**config.mk**
```make
export PLATFORM = ihp-sg13g2
export DESIGN_NAME = mem_wb_stage
export DESIGN_NICKNAME = d
export VERILOG_FILES = /design/src/rtl/mips_pkg.sv /design/src/rtl/mem_miss_ctr.sv /design/src/rtl/mem_wb_stage.sv
export SDC_FILE = /design/constraint.sdc
export NUM_CORES = 1
export LEC_CHECK = 0
export BUFFER_PORTS_ARGS = -buffer_cell sg13g2_buf_2
export CELL_PAD_IN_SITES_DETAIL_PLACEMENT = 1
export CELL_PAD_IN_SITES_GLOBAL_PLACEMENT = 1
export CORE_MARGIN = 17
export CORE_UTILIZATION = 41
export DETAILED_ROUTE_END_ITERATION = 16
export PLACE_DENSITY_LB_ADDON = 0.08
export SLEW_MARGIN = 10
export SYNTH_ARGS = -nofsm -noshare
export SYNTH_HDL_FRONTEND = slang
export SYNTH_SLANG_ARGS = --single-unit
```
**constraint.sdc**
```tcl
create_clock -name clk -period 2.8 [get_ports clk]
set_input_delay 0.14 -clock clk [delete_from_list [all_inputs] [get_ports clk]]
set_output_delay 0.14 -clock clk [all_outputs]
set_load 0.1 [all_outputs]
```
**src/rtl/mips_pkg.sv**
```systemverilog
// rtl/mips_pkg.sv - shared MIPS core constants, WB control indices and miss FSM encoding
package mips_pkg;

  localparam int DEF_DATA_W     = 32;
  localparam int DEF_REG_ADDR_W = 5;

  localparam int WB_REGWRITE = 1;
  localparam int WB_MEMTOREG = 0;

  typedef enum logic {
    RUN  = 1'b0,
    MISS = 1'b1
  } miss_state_e;

endpackage

```
**src/rtl/mem_miss_ctr.sv**
```systemverilog
// rtl/mem_miss_ctr.sv - cache-miss wait FSM with saturating miss counter and sticky timeout
module mem_miss_ctr
  import mips_pkg::*;
#(
  parameter int CNT_W        = 8,
  parameter int MISS_TIMEOUT = 15
) (
  input  logic             clk,
  input  logic             rst_n,
  input  logic             in_valid,
  input  logic             data_hit,
  input  logic             flush,
  output logic [CNT_W-1:0] miss_cycles,
  output logic             miss_timeout
);

  miss_state_e      state_q, state_d;
  logic [CNT_W-1:0] cnt_q, cnt_d;
  logic             timeout_q, timeout_d;

  always_ff @(posedge clk or negedge rst_n) begin
    if (!rst_n) begin
      state_q   <= RUN;
      cnt_q     <= '0;
      timeout_q <= 1'b0;
    end else begin
      state_q   <= state_d;
      cnt_q     <= cnt_d;
      timeout_q <= timeout_d;
    end
  end

  always_comb begin
    state_d   = state_q;
    cnt_d     = cnt_q;
    timeout_d = timeout_q;
    if (flush) begin
      state_d   = RUN;
      cnt_d     = '0;
      timeout_d = 1'b0;
    end else begin
      case (state_q)
        RUN: begin
          if (in_valid && !data_hit) begin
            state_d = MISS;
            cnt_d   = CNT_W'(1);
          end
        end
        MISS: begin
          if (data_hit || !in_valid) begin
            state_d = RUN;
            cnt_d   = '0;
          end else if (cnt_q != '1) begin
            cnt_d = cnt_q + CNT_W'(1);
          end
        end
        default: begin
          state_d = RUN;
          cnt_d   = '0;
        end
      endcase
      // Sticky: once the count reaches the threshold only flush/reset clears it.
      if (cnt_d == CNT_W'(MISS_TIMEOUT)) timeout_d = 1'b1;
    end
  end

  assign miss_cycles  = cnt_q;
  assign miss_timeout = timeout_q;

endmodule

```
**src/rtl/mem_wb_stage.sv**
```systemverilog
// rtl/mem_wb_stage.sv - MEM/WB pipeline register with handshake, miss stall, flush and WB data select
module mem_wb_stage
  import mips_pkg::*;
#(
  parameter int DATA_W       = DEF_DATA_W,
  parameter int REG_ADDR_W   = DEF_REG_ADDR_W,
  parameter int CTRL_W       = 2,
  parameter int MISS_TIMEOUT = 15,
  parameter int CNT_W        = 8
) (
  input  logic                  clk,
  input  logic                  rst_n,
  input  logic                  in_valid,
  output logic                  in_ready,
  input  logic                  data_hit,
  input  logic                  flush,
  input  logic [CTRL_W-1:0]     control_wb_in,
  input  logic [DATA_W-1:0]     read_data_in,
  input  logic [DATA_W-1:0]     alu_result_in,
  input  logic [REG_ADDR_W-1:0] write_reg_in,
  output logic                  out_valid,
  input  logic                  out_ready,
  output logic [CTRL_W-1:0]     control_wb_out,
  output logic [DATA_W-1:0]     read_data_out,
  output logic [DATA_W-1:0]     alu_result_out,
  output logic [REG_ADDR_W-1:0] write_reg_out,
  output logic [DATA_W-1:0]     wb_data_out,
  output logic                  reg_write,
  output logic                  stall_out,
  output logic [CNT_W-1:0]      miss_cycles,
  output logic                  miss_timeout
);

  logic                  valid_q;
  logic [CTRL_W-1:0]     ctrl_q;
  logic [DATA_W-1:0]     rdata_q;
  logic [DATA_W-1:0]     alu_q;
  logic [REG_ADDR_W-1:0] wreg_q;
  logic                  capture;
  logic                  drain;

  assign in_ready = data_hit & (~valid_q | out_ready) & ~flush;
  assign capture  = in_valid & in_ready;
  assign drain    = valid_q & out_ready;

  // Drain and capture in the same cycle simply overwrite the entry: full throughput.
  always_ff @(posedge clk or negedge rst_n) begin
    if (!rst_n) begin
      valid_q <= 1'b0;
      ctrl_q  <= '0;
      rdata_q <= '0;
      alu_q   <= '0;
      wreg_q  <= '0;
    end else if (flush) begin
      valid_q <= 1'b0;
      ctrl_q  <= '0;
    end else if (capture) begin
      valid_q <= 1'b1;
      ctrl_q  <= control_wb_in;
      rdata_q <= read_data_in;
      alu_q   <= alu_result_in;
      wreg_q  <= write_reg_in;
    end else if (drain) begin
      valid_q <= 1'b0;
      ctrl_q  <= '0;
    end
  end

  assign out_valid      = valid_q;
  assign control_wb_out = valid_q ? ctrl_q : '0;
  assign read_data_out  = rdata_q;
  assign alu_result_out = alu_q;
  assign write_reg_out  = wreg_q;
  assign wb_data_out    = control_wb_out[WB_MEMTOREG] ? rdata_q : alu_q;
  assign reg_write      = valid_q & control_wb_out[WB_REGWRITE] & out_ready;
  assign stall_out      = in_valid & ~in_ready & ~flush;

  mem_miss_ctr #(
    .CNT_W       (CNT_W),
    .MISS_TIMEOUT(MISS_TIMEOUT)
  ) u_miss_ctr (
    .clk         (clk),
    .rst_n       (rst_n),
    .in_valid    (in_valid),
    .data_hit    (data_hit),
    .flush       (flush),
    .miss_cycles (miss_cycles),
    .miss_timeout(miss_timeout)
  );

endmodule

```
Yosys cells after proc, flatten, opt, wreduce, memory -nomap -nowiden
Cells that the tools add are included.
{"block": "word_totals", "reg_bits": 82, "latch_bits": 0, "mem_bits_rw": 0, "romBits": 0, "in_bits": 77, "wordCells": 51, "n_memories": 0}
{"block": "classes", "add_sub_neg": 1, "multipliers": 0, "div_mod_pow": 0, "order_cmp": 0, "n_eq_ne": 2, "n_shift": 0, "muxes": 20, "n_bitwise": 13, "reduce_logical": 7}
{"op": "two-way mux 8 bit", "count": 5}
{"op": "two-way mux 32 bit", "count": 1}
{"op": "one-hot mux 8 bit (2 select lines)", "count": 1}
{"op": "adder 8 x 1 -> 8 bit (second input constant)", "count": 1}
{"op": "AND 1 bit", "count": 8}
{"op": "== test 8 x 4 -> 1 bit (second input constant)", "count": 1}
{"op": "two-way mux 1 bit", "count": 8}
{"op": "two-way mux 2 bit", "count": 4}
{"op": "!= test 8 bit (second input constant)", "count": 1}
{"op": "NOT 1 bit", "count": 4}
{"op": "nonzero test 3 bit", "count": 1}
{"op": "logical NOT 1 bit", "count": 2}
{"op": "one-hot mux 1 bit (2 select lines)", "count": 1}
{"op": "AND reduction 2 bit", "count": 1}
{"op": "nonzero test 2 bit", "count": 1}
{"op": "logical AND 1 bit", "count": 1}
{"op": "logical OR 1 bit", "count": 1}
{"op": "bitwise OR 1 bit", "count": 1}

Depth between registers and ports, before layout
Gate-level depths: netlist (run 1).
{"block": "depth", "depth_word": 8, "ltp_mapped": 7, "depth_no_buf": 5}

By module
A second synthesis (run 1) with hierarchy kept.
{"block": "unflattened", "hier_cells": 286, "area_unflattened_um2": 7059.8}
{"module": "mem_wb_stage", "n_inst": 1, "cells_each": 200, "area_per_inst_um2": 5811.5, "seq_area_each_um2": 3527.2}
{"module": "mem_miss_ctr", "n_inst": 1, "cells_each": 86, "area_per_inst_um2": 1248.2, "seq_area_each_um2": 489.9}

Worst setup path before layout (run 1)
Ideal clock, no wire load.
{"block": "synth_path", "path_kind": "register -> output", "start": "reg valid_q (netlist: out_valid)", "end": "out wb_data_out[10]", "t_arrival_ns": 1.399, "path_slack_ns": 1.261, "path_stages_with_launch": 4, "path_buffers": 1, "cell_sequence": "dfrbpq_1 > nand2_1 > buf_1 > mux2_1"}
{"block": "synth_via", "elab_chain_cells": 2}
{"item": "start, declared", "line_no": "mem_wb_stage.sv:34", "source": "logic valid_q;"}
{"item": "start signal, assigned", "line_no": "mem_wb_stage.sv:49", "source": "valid_q <= 1'b0;"}
{"item": "start signal, assigned", "line_no": "mem_wb_stage.sv:55", "source": "valid_q <= 1'b0;"}
{"item": "start signal, assigned", "line_no": "mem_wb_stage.sv:58", "source": "valid_q <= 1'b1;"}
{"item": "two-way mux 2 bit", "line_no": "mem_wb_stage.sv:70", "source": "assign control_wb_out = valid_q ? ctrl_q : '0;"}
{"item": "two-way mux 32 bit", "line_no": "mem_wb_stage.sv:74", "source": "assign wb_data_out = control_wb_out[WB_MEMTOREG] ? rdata_q : alu_q;"}
{"item": "end, declared", "line_no": "mem_wb_stage.sv:27", "source": "output logic [DATA_W-1:0] wb_data_out,"}
No other way between the ends.

Worst setup path after layout (run 1)
{"block": "layout_path", "start": "reg valid_q (netlist: out_valid)", "end": "out wb_data_out[18]"}
The elaborated chain is that of the path after synthesis.

==> results of run 1 <==
## where the power goes
part / switching (mW) / internal, mW
registers: 0.103 / 1.83
clock network: 0.317 / 0.446
logic: 1.23 / 0.388
total: 1.65 / 2.66
## Yosys cell counts, types with 3 or more instances
master	number	area, sq um
nor3_1	5	45.4
and2_1	3	27.2
inv_1	7	38.1
dfrbpq_1	82	4020
o21ai_1	9	81.6
buf_1	5	36.3
nand2_1	6	43.5
nor2b_1	6	54.4
nor2_1	7	50.8
nand3_1	11	99.8
mux2_1	101	1830
a22oi_1	3	32.5
buf_4	7	102
nand4_1	4	43.5
a21oi_1	12	109
## worst min-delay path by stage
stage	end	slack, ns
after floorplan	out_valid	0.22
after global placement	ctrl_q[0]	0.28
after detailed placement	ctrl_q[0]	0.29
after CTS	write_reg_out[4]	0.0003
after global routing	u_miss_ctr.state_q	0.02
final	u_miss_ctr.state_q	0.05
## layout make-up
cell class | count | share of cell area (%)
repair buffers | 299 | 31.0
multi-input cells | 179 | 25.0
inverters | 7 | 0.371
clock inverters | 14 | 0.742
flip-flops and latches | 82 | 39.1
clock buffers | 17 | 3.82
## routing by layer
| layer | track usage, % | routed length, um | vias up |
|---|---|---|---|
| Metal2 | 25.6 | 11100 | 1631 |
| Metal4 | 0 | 56 | 0 |
| Metal3 | 13.8 | 7740 | 12 |
| Metal5 | 0 | 0 | - |
| Metal1 | - | - | 1703 |
## kinds of logic after synthesis
logic type | after synthesis | synth area share [%]
AO/OA/AOI/OAI | 26 | 3.70
buffers and inverters | 22 | 3.41
flip-flops | 82 | 58.9
multiplexers | 101 | 26.9
AND/OR/NAND/NOR | 52 | 7.06
## sequential cells by signal, indices dropped and copies added, names as in the netlist
name,count
u_miss_ctr.miss_timeout,1
ctrl_q,2
alu_result_out,32
write_reg_out,5
u_miss_ctr.miss_cycles,8
u_miss_ctr.state_q,1
read_data_out,32
out_valid,1
## through the flow
stage                     instances  power (mW)  cell area, sq um  util, %  hold slack, ns
final                           598        4.31             10300     64.0          0.0496
after CTS                       590        4.31             10100     63.2        0.000277
after global placement          494        3.47              8610     53.7           0.279
after floorplan                 283        3.14              6810        -           0.222
after detailed placement        494        3.48              8610     53.7           0.287
after global routing            598        4.44             10300     64.0          0.0244
## cells in the final DEF (no fill, tap or decap), drive strengths merged
cell / n
o21ai: 9
nand3: 11
dlygate4sd3: 73
and2: 3
or3: 1
a22oi: 3
nand3b: 1
nand4: 4
mux2: 101
a21oi: 13
nand2: 6
inv: 21
nor2b: 7
and4: 2
dfrbpq: 82
nor2: 9
or2: 1
buf: 243
nand2b: 2
a221oi: 1
nor3: 5
## worst max-delay path: stages, from the launching register on
cell and delay [ns]:
dfrbpq_1 0.22, nand2_1 0.32, buf_2 0.23, buf_1 0.22, mux2_1 0.19, buf_2 0.22
## repair_timing
action	in CTS	in global routing
setup buffers	0	0
gates resized for setup	0	0
hold endpoints to repair	68	8
hold buffers	65	8
==> results.cfg, run 1 <==
[final_layout]
multi_input_area_sq_mm = 0.00257
diodes = 0
layout-drive-gt1-share_pct = 35.8
nFillCells = 960
areaGrowthSynthToFinish_pct = 50.7
nNetsFinal = 663
regArea_sq_mm = 0.00402

[pwr]
p_leak_nw = 395
power_density_mw_per_mm2 = 419
ir_drop_v = 0.00734

[sta]
rsz0062_at_grt = false
skew_ns = 0.00231
slew_headroom_pct = 83.4
max_freq_ghz = 0.534
finalWorstSetupSlack_ns = 0.927
drv_slew = 0
hold_violations = 0
tightest_slew_ns = 0.415
min_period_ns = 1.87
drv_fanout = 1
setup_tns_ns = 0
finalCritPeriodShare_pct = 66.9
setup_violations = 0

[synth]
ys_warn_count = 1
synth.avg_cell_area_sq_um = 24.1
synth_area_sq_mm = 0.00681
ys_ff_latch = 82
syn_nets = 360
synthCells = 283
ys_seq_area_share_pct = 58.9
synth-main-ff-cell = dfrbpq_1
synth_cell_types = 26

[cts]
cts_buffer_depth = 2
cts_tree = done
clock_sink_count = 82
root_buffer = buf_4
cts_made_buffers = 17
clk_pin_slew_worst_paths_ns = 0.03
cts_htree_levels = 4
clk_latency_ns = 0.33

[grt]
grt_pass1_vias = 3628
grt_max_degree = 17
grt_usage_pct = 9.52
grt_pass1_wl_um = 27900
globalRouteOverflowTotal = 0
antenna_found_initial = 0

[status]
status = finished with violations
violations = fanout limit

[critical_path]
cp-end-kind = output port
timing.rr.start = out_valid
r2r_end = read_data_out[14]
reg2regPathDepth = 5
crit_type = reg -> out
critPathLaunchType = register
rrSetupSlack_ns = 1.36
required_ns = 2.66
cp.arrival_ns = 1.73
setup.worst_path.start = out_valid
path_max_fanout = 8
cp-endpoint = wb_data_out[18]

[drt]
vias = 3346
wl_um = 18900
wire_per_inst_um = 31.6
drt_iter0_drc = 145
dr.pass1.iters = 4
drcViolationCount = 0
ant_nets = 0
vias_per_cell = 5.60

[floorplan]
die_height_um = 163
boundaryPins = 193
tap_cells = 0
design.die.area_sq_mm = 0.0265
die_width_um = 163
core.rowCount = 33
coreArea_sq_mm = 0.0160
start_util_pct = 42.5

[placement]
dp_slack_ns = 1.25
io_buffers = 192
place_congestion = 0.575
dp_hpwl_um = 13700

[min_path]
hold_path.startpoint = in_valid
min_path_cells = 3
hp-class = in -> reg

[flow_run]
drv_cap = 0
Note: power is estimated with default switching activity, not from simulation.
==> inputs of run 2 (changes only) <==
--- a/config.mk
+++ b/config.mk
@@ -9,7 +9,7 @@
 export CELL_PAD_IN_SITES_DETAIL_PLACEMENT = 1
 export CELL_PAD_IN_SITES_GLOBAL_PLACEMENT = 1
 export CORE_MARGIN = 17
-export CORE_UTILIZATION = 41
+export CORE_UTILIZATION = 38
 export DETAILED_ROUTE_END_ITERATION = 16
 export PLACE_DENSITY_LB_ADDON = 0.08
 export SLEW_MARGIN = 10
==> constraint.sdc (replaced) <==
create_clock -name clk -period 1.8 [get_ports clk]
set_input_delay 0.09 -clock clk [delete_from_list [all_inputs] [get_ports clk]]
set_output_delay 0.09 -clock clk [all_outputs]
set_load 0.1 [all_outputs]
==> run 2 against run 1 <==
The flow still finishes with violations (fanout limit). First-iteration DRC count rose by 14%. Largest cell class unchanged. Final area rose by 0.87%. Worst setup slack got worse by 0.70 ns. Highest routed layer unchanged. Critical endpoint is now wb_data_out[20].
==> results.cfg, run 2 (same netlist as run 1, synthesis figures left out) <==
[final_layout]
areaGrowthSynthToFinish_pct = 52.0
nNetsFinal = 669
final_common_cell = buf_2
diodes = 0
layout-drive-gt1-share_pct = 36.4
nFillCells = 1056
layout_common_cells = buf_2 (196), mux2_1 (101), dfrbpq_1 (82)

[critical_path]
cpLargestDelayFamily = buffers and inverters
cp-endpoint = wb_data_out[20]
critPathLaunchType = register
r2r_end = alu_result_out[9]
setup.worst_path.start = out_valid
cp_slowest_cell = buf_1
timing.rr.start = out_valid
worstPathBufferInverterCount = 2
reg2regPathDepth = 5
crit_type = reg -> out
timing.critical_path.cells = nand2_1, buf_1, mux2_1, buf_2
rrSetupSlack_ns = 0.58
slowest_delay_ns = 0.26
path_max_fanout = 8
cp.arrival_ns = 1.48
cp-end-kind = output port
required_ns = 1.71
worst-path-stages = 4

[drt]
wire_per_inst_um = 31.6
wl_um = 19100
drcViolationCount = 0
drt_iter0_drc = 165
ant_nets = 0
vias_per_cell = 5.42
vias = 3272
dr.pass1.iters = 4

[sta]
rsz0062_at_grt = false
max_freq_ghz = 0.638
setup_violations = 0
setup_tns_ns = 0
tightest_slew_ns = 0.331
slew_headroom_pct = 86.8
min_period_ns = 1.57
finalWorstSetupSlack_ns = 0.232
hold_violations = 0
skew_ns = 0.00680
finalCritPeriodShare_pct = 87.1
drv_fanout = 1
drv_slew = 0

[cts]
cts_tree = done
root_buffer = buf_4
clk_pin_slew_worst_paths_ns = 0.03
cts_made_buffers = 17
cts_htree_levels = 4
cts_resized = 0
clock_sink_count = 82
clk_latency_ns = 0.34
cts_buffer_depth = 2

[floorplan]
die_width_um = 168
design.die.area_sq_mm = 0.0282
core.rowCount = 34
coreArea_sq_mm = 0.0171
boundaryPins = 193
die_height_um = 168
tap_cells = 0
start_util_pct = 39.7

[grt]
grt_pass1_wl_um = 28700
globalRouteOverflowTotal = 0
grt_pass1_vias = 3706
antenna_found_initial = 0
grt_usage_pct = 9.20
grt_max_degree = 17

[pwr]
p_sw_share_pct = 38.3
p_leak_nw = 459
ir_drop_v = 0.00652
power_density_mw_per_mm2 = 648
pwr-share-clk_pct = 17.9
power_switching_mw = 2.57
seqPwrFrac_pct = 44.7
combinationalPowerShare_pct = 37.4
internal-power_mw = 4.14

[min_path]
hp-class = in -> reg
min_path_cells = 4

[flow_run]
drv_cap = 0

[placement]
io_buffers = 192
dp_hpwl_um = 14000
dp_slack_ns = 0.531
place_congestion = 0.565

[status]
status = finished with violations
violations = fanout limit
## run 2: area by class of cell
class | count | area [sq um] | area share (%)
clock buffer | 17 | 392 | 3.78
clock inverter | 14 | 76.2 | 0.736
sequential | 82 | 4020 | 38.8
multi-input combinational | 179 | 2570 | 24.8
inverter | 7 | 38.1 | 0.368
timing repair buffer | 305 | 3270 | 31.6
## run 2: worst min-delay path, stage by stage
cell and delay (ns):
buf_2 0.08, nor2b_2 0.07, a21oi_1 0.09, nor2_1 0.03
## run 2: power by group through the flow
| stage | Sequential [mW] | Clock [mW] | Combinational (mW) |
|---|---|---|---|
| 2_1_floorplan | 4.05 | 0 | 0.829 |
| 3_3_place_gp | 3.01 | 0 | 2.39 |
| 3_5_place_dp | 3.03 | 0 | 2.40 |
| 4_1_cts | 3.00 | 1.23 | 2.51 |
| 5_1_grt | 3.04 | 1.31 | 2.58 |
| 6_report | 3.00 | 1.20 | 2.51 |
## run 2: metrics by stage
stage                     cells  util (%)  instance area, sq um  hold WS [ns]  power [mW]
after CTS                   604      60.4                 10400        0.0532        6.74
after global placement      498      50.5                  8670         0.261        5.41
final                       604      60.4                 10400        0.0611        6.71
after detailed placement    498      50.5                  8670         0.259        5.43
after floorplan             283         -                  6810         0.172        4.88
after global routing        604      60.4                 10400        0.0644        6.93
## run 2: layer usage
metal | share of wire (%) | up-vias | track usage (%) | wire [um]
Metal5 | 0 | - | 0 | 0
Metal4 | 1.1 | 0 | 0.354 | 205
Metal3 | 42 | 21 | 13.5 | 8070
Metal2 | 57 | 1533 | 24.3 | 10800
Metal1 | - | 1718 | - | -
## run 2: what timing repair did
item,in CTS,in global routing
setup buffers,0,0
hold buffers,75,0
hold endpoints to repair,76,0
## run 2: how the worst min path moves through the flow
stage / startpoint / to / slack, ns
final: data_hit / u_miss_ctr.miss_cycles[0] / 0.06
after global routing: data_hit / u_miss_ctr.miss_cycles[0] / 0.06
after CTS: data_hit / u_miss_ctr.miss_cycles[0] / 0.05
after detailed placement: flush / u_miss_ctr.state_q / 0.26
after global placement: flush / u_miss_ctr.state_q / 0.26
after floorplan: flush / out_valid / 0.17
